`src/rtl/noc_output_vc_arbiter.sv`:
```
// Output-port scheduler for a NoC router: round-robin over input ports with
// per-VC wormhole locking and downstream credit tracking. Grants are same-cycle.
module noc_output_vc_arbiter #(
    parameter int NUM_IN       = 5,
    parameter int NUM_VC       = 2,
    parameter int VC_W         = (NUM_VC > 1) ? $clog2(NUM_VC) : 1,
    parameter int CREDIT_DEPTH = 4,
    localparam int CNT_W       = $clog2(CREDIT_DEPTH + 1),
    localparam int SEL_W       = (NUM_IN > 1) ? $clog2(NUM_IN) : 1
) (
    input  logic                      noc_clk,
    input  logic                      noc_rst,
    input  logic [NUM_IN-1:0]         req,
    input  logic [NUM_IN*VC_W-1:0]    req_vc,
    input  logic [NUM_IN-1:0]         req_head,
    input  logic [NUM_IN-1:0]         req_tail,
    input  logic [NUM_VC-1:0]         credit_return,
    output logic [NUM_IN-1:0]         grant,
    output logic                      out_valid,
    output logic [VC_W-1:0]           out_vc,
    output logic [SEL_W-1:0]          out_sel,
    output logic [NUM_VC*CNT_W-1:0]   credit_cnt,
    output logic                      err
);

    logic [CNT_W-1:0]  credit_r [NUM_VC];
    logic [NUM_VC-1:0] busy_r;
    logic [SEL_W-1:0]  owner_r [NUM_VC];
    logic [SEL_W-1:0]  rr_ptr_r;
    logic              err_r;

    logic [VC_W-1:0]   vc_s [NUM_IN];
    logic [NUM_IN-1:0] elig_s;
    logic [NUM_IN-1:0] head_err_s;
    logic              found_s;
    logic [SEL_W-1:0]  win_s;
    logic [VC_W-1:0]   win_vc_s;
    logic              win_tail_s;
    logic [NUM_VC-1:0] vc_grant_s;
    logic              overflow_s;

    // Split the packed VC request vector into per-input indices.
    always_comb begin
        for (int i = 0; i < NUM_IN; i++) begin
            vc_s[i] = req_vc[i*VC_W +: VC_W];
        end
    end

    // Eligibility: a head may claim an idle VC, only the owner's body/tail may use a busy one.
    always_comb begin
        elig_s     = '0;
        head_err_s = '0;
        for (int i = 0; i < NUM_IN; i++) begin
            if (req[i] && busy_r[vc_s[i]] && (owner_r[vc_s[i]] == SEL_W'(i))) begin
                head_err_s[i] = req_head[i];
                elig_s[i]     = !req_head[i] && (credit_r[vc_s[i]] != '0);
            end else if (req[i] && !busy_r[vc_s[i]]) begin
                elig_s[i]     = req_head[i] && (credit_r[vc_s[i]] != '0);
            end else begin
                elig_s[i]     = 1'b0;
            end
        end
    end

    // Round-robin scan starting at rr_ptr for the first eligible input.
    always_comb begin
        int idx;
        idx     = 0;
        found_s = 1'b0;
        win_s   = '0;
        for (int k = 0; k < NUM_IN; k++) begin
            idx = int'(rr_ptr_r) + k;
            if (idx >= NUM_IN) begin
                idx = idx - NUM_IN;
            end else begin
                idx = idx;
            end
            if (!found_s && elig_s[idx]) begin
                found_s = 1'b1;
                win_s   = SEL_W'(idx);
            end else begin
                found_s = found_s;
            end
        end
    end

    // Winner attributes, per-VC grant decode and credit overflow detection.
    always_comb begin
        if (found_s) begin
            win_vc_s   = vc_s[win_s];
            win_tail_s = req_tail[win_s];
        end else begin
            win_vc_s   = '0;
            win_tail_s = 1'b0;
        end
        overflow_s = 1'b0;
        for (int v = 0; v < NUM_VC; v++) begin
            vc_grant_s[v] = found_s && (win_vc_s == VC_W'(v));
            if (credit_return[v] && !vc_grant_s[v] && (credit_r[v] == CNT_W'(CREDIT_DEPTH))) begin
                overflow_s = 1'b1;
            end else begin
                overflow_s = overflow_s;
            end
        end
    end

    // Output drive: combinational so the crossbar sees the grant in the request cycle.
    always_comb begin
        grant = '0;
        if (found_s) begin
            grant[win_s] = 1'b1;
        end else begin
            grant = '0;
        end
        out_valid = found_s;
        out_vc    = win_vc_s;
        out_sel   = win_s;
        for (int v = 0; v < NUM_VC; v++) begin
            credit_cnt[v*CNT_W +: CNT_W] = credit_r[v];
        end
        err = err_r;
    end

    // State update: round-robin pointer, per-VC locks and credits, sticky error.
    always_ff @(posedge noc_clk) begin
        if (noc_rst) begin
            for (int v = 0; v < NUM_VC; v++) begin
                credit_r[v] <= CNT_W'(CREDIT_DEPTH);
                owner_r[v]  <= '0;
            end
            busy_r   <= '0;
            rr_ptr_r <= '0;
            err_r    <= 1'b0;
        end else begin
            if (found_s) begin
                rr_ptr_r <= (win_s == SEL_W'(NUM_IN - 1)) ? '0 : win_s + SEL_W'(1);
            end
            for (int v = 0; v < NUM_VC; v++) begin
                if (vc_grant_s[v] && !credit_return[v]) begin
                    credit_r[v] <= credit_r[v] - CNT_W'(1);
                end else if (!vc_grant_s[v] && credit_return[v] &&
                             (credit_r[v] != CNT_W'(CREDIT_DEPTH))) begin
                    credit_r[v] <= credit_r[v] + CNT_W'(1);
                end
                // Eligibility guarantees a head on an idle VC and a non-head on a busy one.
                if (vc_grant_s[v]) begin
                    if (!busy_r[v]) begin
                        if (!win_tail_s) begin
                            busy_r[v]  <= 1'b1;
                            owner_r[v] <= win_s;
                        end
                    end else if (win_tail_s) begin
                        busy_r[v] <= 1'b0;
                    end
                end
            end
            err_r <= err_r | (|head_err_s) | overflow_s;
        end
    end

endmodule

```
`config.mk`:
```
export PLATFORM = ihp-sg13g2
export DESIGN_NAME = noc_output_vc_arbiter
export DESIGN_NICKNAME = d
export VERILOG_FILES = /design/src/rtl/noc_output_vc_arbiter.sv
export SDC_FILE = /design/constraint.sdc
export NUM_CORES = 1
export LEC_CHECK = 0
export BUFFER_PORTS_ARGS = -buffer_cell sg13g2_buf_4
export CORE_MARGIN = 17
export CORE_UTILIZATION = 62
export DETAILED_ROUTE_END_ITERATION = 16
export MAX_ROUTING_LAYER = Metal4
export PLACE_DENSITY = 0.86
export SLEW_MARGIN = 25
export SYNTH_ARGS = -nofsm -noshare
export SYNTH_HDL_FRONTEND = slang
export SYNTH_SLANG_ARGS = --single-unit
```
`constraint.sdc`:
```
create_clock -name noc_clk -period 5.7 [get_ports noc_clk]
set_clock_uncertainty 0.15 [all_clocks]
set_input_delay 1.14 -clock noc_clk [delete_from_list [all_inputs] [get_ports noc_clk]]
set_output_delay 1.14 -clock noc_clk [all_outputs]
set_load 0.02 [all_outputs]
```
==> impl_metrics.xml <==
<?xml version="1.0" encoding="UTF-8"?>
<metrics>
  <group name="status">
    <metric name="run_status" unit="">completed</metric>
  </group>
  <group name="power">
    <metric name="power-per-cell-area" unit="nW/um^2">273.8</metric>
    <metric name="power.ir.vdd_worst" unit="uV">3853</metric>
    <metric name="switching_power" unit="mW">0.6142</metric>
    <metric name="clock_power_share" unit="">0.048</metric>
    <metric name="sequentialPowerShare" unit="">0.202</metric>
    <metric name="swShare" unit="">0.4610</metric>
    <metric name="leakagePower" unit="nW">122.6</metric>
    <metric name="pwr-share-comb" unit="">0.750</metric>
    <metric name="p_int" unit="mW">0.7180</metric>
  </group>
  <group name="clock_network">
    <metric name="cts_inserted_buffers" unit="">5</metric>
    <metric name="clkTransAtPathRegs" unit="ns">0.04</metric>
    <metric name="cts_root_buf" unit="">sg13g2_buf_4</metric>
    <metric name="post_cts_hold_buffer_count" unit="">0</metric>
    <metric name="cts_repair_resize_count" unit="">0</metric>
    <metric name="tritoncts_clock_tree" unit="">built</metric>
    <metric name="cts.htree.levels" unit="">2</metric>
    <metric name="numClockSinks" unit="">18</metric>
    <metric name="number_of_buffers_on_the_longest_clock_path" unit="">2</metric>
    <metric name="cts_post_setup_buffers_inserted" unit="">0</metric>
    <metric name="source_to_sink_clock_delay_at_the_later_pin_of_the_worst_skew_pair" unit="ns">0.19</metric>
  </group>
  <group name="layout">
    <metric name="fin_area" unit="sq um">4866</metric>
    <metric name="flow.area_growth_from_synthesis" unit="%">18.10</metric>
    <metric name="layout.core_utilization" unit="">0.7557</metric>
    <metric name="stdcell_count" unit="">407</metric>
    <metric name="post_route_cells_drive_above_1_share" unit="">0.1450</metric>
    <metric name="most_frequent_cells_in_the_layout" unit="">sg13g2_buf_4 (45), sg13g2_nor2_1 (39), sg13g2_inv_1 (33)</metric>
    <metric name="design.final.nets" unit="">431</metric>
    <metric name="insertedDiodeCount" unit="">0</metric>
    <metric name="layout_commonest_cell" unit="">sg13g2_buf_4</metric>
  </group>
  <group name="global_route">
    <metric name="grt_start_max_net_pins" unit="">9</metric>
    <metric name="grt.total_usage" unit="">0.1410</metric>
    <metric name="vias_in_the_first_global_route" unit="">2658</metric>
    <metric name="grt_overflow" unit="">0</metric>
    <metric name="wire_length_of_the_first_global_routing_pass" unit="um">16060</metric>
    <metric name="number_of_antenna_violations_at_the_first_check_in_global_routing" unit="">0</metric>
  </group>
  <group name="critical_path">
    <metric name="worst-r2r-cell-count" unit="">14</metric>
    <metric name="regToRegSetupSlack" unit="ns">1.72</metric>
    <metric name="worst-setup-path-type" unit="">primary input to output port</metric>
    <metric name="timing.critical_path.slowest_stage_cell" unit="">sg13g2_a221oi_1</metric>
    <metric name="required" unit="ns">4.41</metric>
    <metric name="timing.critical_path.from_type" unit="">primary input</metric>
    <metric name="regToRegStartpoint" unit="">credit_r[0][1]</metric>
    <metric name="timing.critical_path.to" unit="">out_vc</metric>
    <metric name="cpLargestDelayFamily" unit="">compound AO/OA/AOI/OAI gates</metric>
    <metric name="critical_path.endpoint_type" unit="">output port</metric>
    <metric name="critical_path.max_fanout" unit="">8</metric>
    <metric name="crit-reg2reg-capture" unit="">owner_r[0][2]</metric>
    <metric name="data_arrival_time_of_the_critical_path" unit="ns">3.46</metric>
    <metric name="worst-path-stages" unit="">12</metric>
    <metric name="crit_path_max_incr_delay" unit="ns">0.48</metric>
    <metric name="crit_chain" unit="">buf_4, nor2_1, a221oi_1, and2_1, a22oi_1, a221oi_1, nand4_1, nor2b_1, o21ai_1, mux4_1, a21oi_2, buf_4</metric>
    <metric name="worst-path-buf-inv" unit="">2</metric>
    <metric name="worst_setup_path_startpoint" unit="">req_vc[4]</metric>
  </group>
  <group name="floorplanning">
    <metric name="n_tap_cell" unit="">0</metric>
    <metric name="design.die.area" unit="sq um">13340</metric>
    <metric name="floorplan.rows" unit="">21</metric>
    <metric name="fp.dieH" unit="um">115.5</metric>
    <metric name="core_footprint" unit="sq um">6439</metric>
    <metric name="initial_core_util" unit="">0.6399</metric>
    <metric name="io_pins" unit="">41</metric>
    <metric name="floorplan.die.width" unit="um">115.5</metric>
  </group>
  <group name="sta">
    <metric name="final.min_clock_period" unit="ns">4.749</metric>
    <metric name="number_of_max_fanout_violations_in_the_final_report" unit="">0</metric>
    <metric name="grt_setup_unrepaired" unit="">no</metric>
    <metric name="tightestPinTransition" unit="ns">0.5712</metric>
    <metric name="tns" unit="ns">0</metric>
    <metric name="fmaxAchievable" unit="MHz">210.6</metric>
    <metric name="report.final.setup_viol" unit="">0</metric>
    <metric name="relSlewSlack" unit="">0.7722</metric>
    <metric name="hold-worst-slack" unit="ns">0.2039</metric>
    <metric name="final.period_utilization" unit="">0.8331</metric>
    <metric name="final_hold_viol_count" unit="">0</metric>
    <metric name="number_of_pins_exceeding_their_max_slew_limit_in_the_final_report" unit="">0</metric>
  </group>
  <group name="route">
    <metric name="drt_iter0_markers" unit="">270</metric>
    <metric name="detail_route.wl_per_cell" unit="um">24.02</metric>
    <metric name="drt_wl_total" unit="um">9775</metric>
    <metric name="metal4_length" unit="um">876</metric>
    <metric name="total_length_of_routed_metal3_wires" unit="um">3990</metric>
    <metric name="post-route-drc-count" unit="">0</metric>
    <metric name="dr_total_vias" unit="">2748</metric>
    <metric name="drt_pre_antenna_iters" unit="">5</metric>
    <metric name="route.antenna.remaining_nets" unit="">0</metric>
    <metric name="avgViaCountPerCell" unit="">6.752</metric>
    <metric name="routedLengthmetal2" unit="um">4908</metric>
  </group>
  <group name="min_path">
    <metric name="holdCritPathClass" unit="">flop to flop</metric>
  </group>
  <group name="placement">
    <metric name="dpl.cell_count" unit="">400</metric>
    <metric name="detailedPlacementHpwl" unit="um">8083</metric>
    <metric name="gpl.final_weighted_congestion" unit="">0.6287</metric>
    <metric name="port_buffers" unit="">40</metric>
    <metric name="placed_area" unit="sq um">4783</metric>
  </group>
  <group name="synthesis">
    <metric name="yosys.area.top_type_share" unit="">0.2140</metric>
    <metric name="synthesis.instances" unit="">347</metric>
    <metric name="ys_types" unit="">35</metric>
    <metric name="netlist_area_before_placement" unit="sq um">4121</metric>
    <metric name="postSynthRegisterBits" unit="">18</metric>
    <metric name="netlist_top_cells_area" unit="">sg13g2_dfrbpq_1 (21%), sg13g2_nor2_1 (6.9%), sg13g2_a221oi_1 (6.3%)</metric>
    <metric name="yosys.area.top_type" unit="">sg13g2_dfrbpq_1</metric>
    <metric name="mapped_avg_cell_area" unit="sq um">11.87</metric>
    <metric name="synthesis.yosys.warnings" unit="">1</metric>
    <metric name="yosysSeqAreaShare" unit="">0.2140</metric>
  </group>
  <group name="run">
    <metric name="drv_cap" unit="">0</metric>
  </group>
</metrics>
[sequential cells by signal, indices dropped and copies added, names as in the netlist]
signal,count
err,1
owner_r,6
credit_r,6
busy_r,2
rr_ptr_r,3
[cell usage after synthesis, drive strengths merged]
library cell	n
a21o	7
a21oi	20
a221oi	18
a22oi	15
and2	25
and3	6
and4	4
buf	14
dfrbpq	18
inv	31
mux2	13
mux4	2
nand2	31
nand2b	11
nand3	7
nand4	8
nor2	39
nor2b	22
nor3	18
nor4	5
o21ai	16
or2	5
or3	3
or4	3
tiehi	1
xnor2	2
xor2	3
[worst register-to-register path, delay by kind of cell (launching register included)]
kind / cells / stage delay (ns)
AOI/OAI and AO/OA: 5 / 1.61
and+or+nand+nor: 7 / 1.32
muxes: 1 / 0.28
DFF: 1 / 0.26
buffers and inverters: 1 / 0.23
[through the flow]
stage	total power, mW	setup WS (ns)
final	1.332	0.9511
after global routing	1.440	0.7647
after floorplan	0.9780	1.506
after global placement	1.239	1.029
after detailed placement	1.256	0.9472
after CTS	1.329	1.006
[power groups by stage]
stage	sequential (mW)	combinational, mW	clock, mW
floorplan	0.265	0.713	0
global placement	0.268	0.971	0
detailed placement	0.270	0.986	0
CTS	0.268	0.995	0.0660
global route	0.273	1.10	0.0718
finish	0.269	0.999	0.0643
[cell families after synthesis]
logic type | count (synthesis) | share of synthesized area
simple gates | 187 | 0.4157
compound gates | 76 | 0.2051
buf+inv | 45 | 0.06870
flops | 18 | 0.2140
mux | 15 | 0.07707
xor+xnor | 5 | 0.01762
other cells | 1 | 0.001762
[per-layer routing]
| metal | vias to the layer above | GRT usage | share of wire |
|---|---|---|---|
| Metal1 | 1345 | - | - |
| Metal2 | 1239 | 0.2807 | 0.50 |
| Metal3 | 164 | 0.1408 | 0.41 |
| Metal4 | 0 | 0.001766 | 0.090 |
| Metal5 | - | - | 0 |
[area by class of cell]
cell class | instances | area (sq um)
fill | 327 | 1573
clock buffer | 5 | 72.58
timing repair buffer | 50 | 653.2
sequential | 18 | 881.8
tie | 18 | 130.6
clock inverter | 2 | 10.89
multi-input combinational | 283 | 2948
inverter | 31 | 168.7
[worst min path at each step]
stage | startpoint | endpoint | slack, ns | cells after the start
final | rr_ptr_r[2] | rr_ptr_r[2] | 0.20 | 2
after global placement | rr_ptr_r[2] | rr_ptr_r[2] | 0.19 | 2
after floorplan | owner_r[0][1] | owner_r[0][1] | 0.16 | 2
after CTS | rr_ptr_r[2] | rr_ptr_r[2] | 0.21 | 2
after detailed placement | rr_ptr_r[2] | rr_ptr_r[2] | 0.20 | 2
after global routing | owner_r[0][1] | owner_r[0][1] | 0.23 | 2
(Power assumes the default switching activity.)
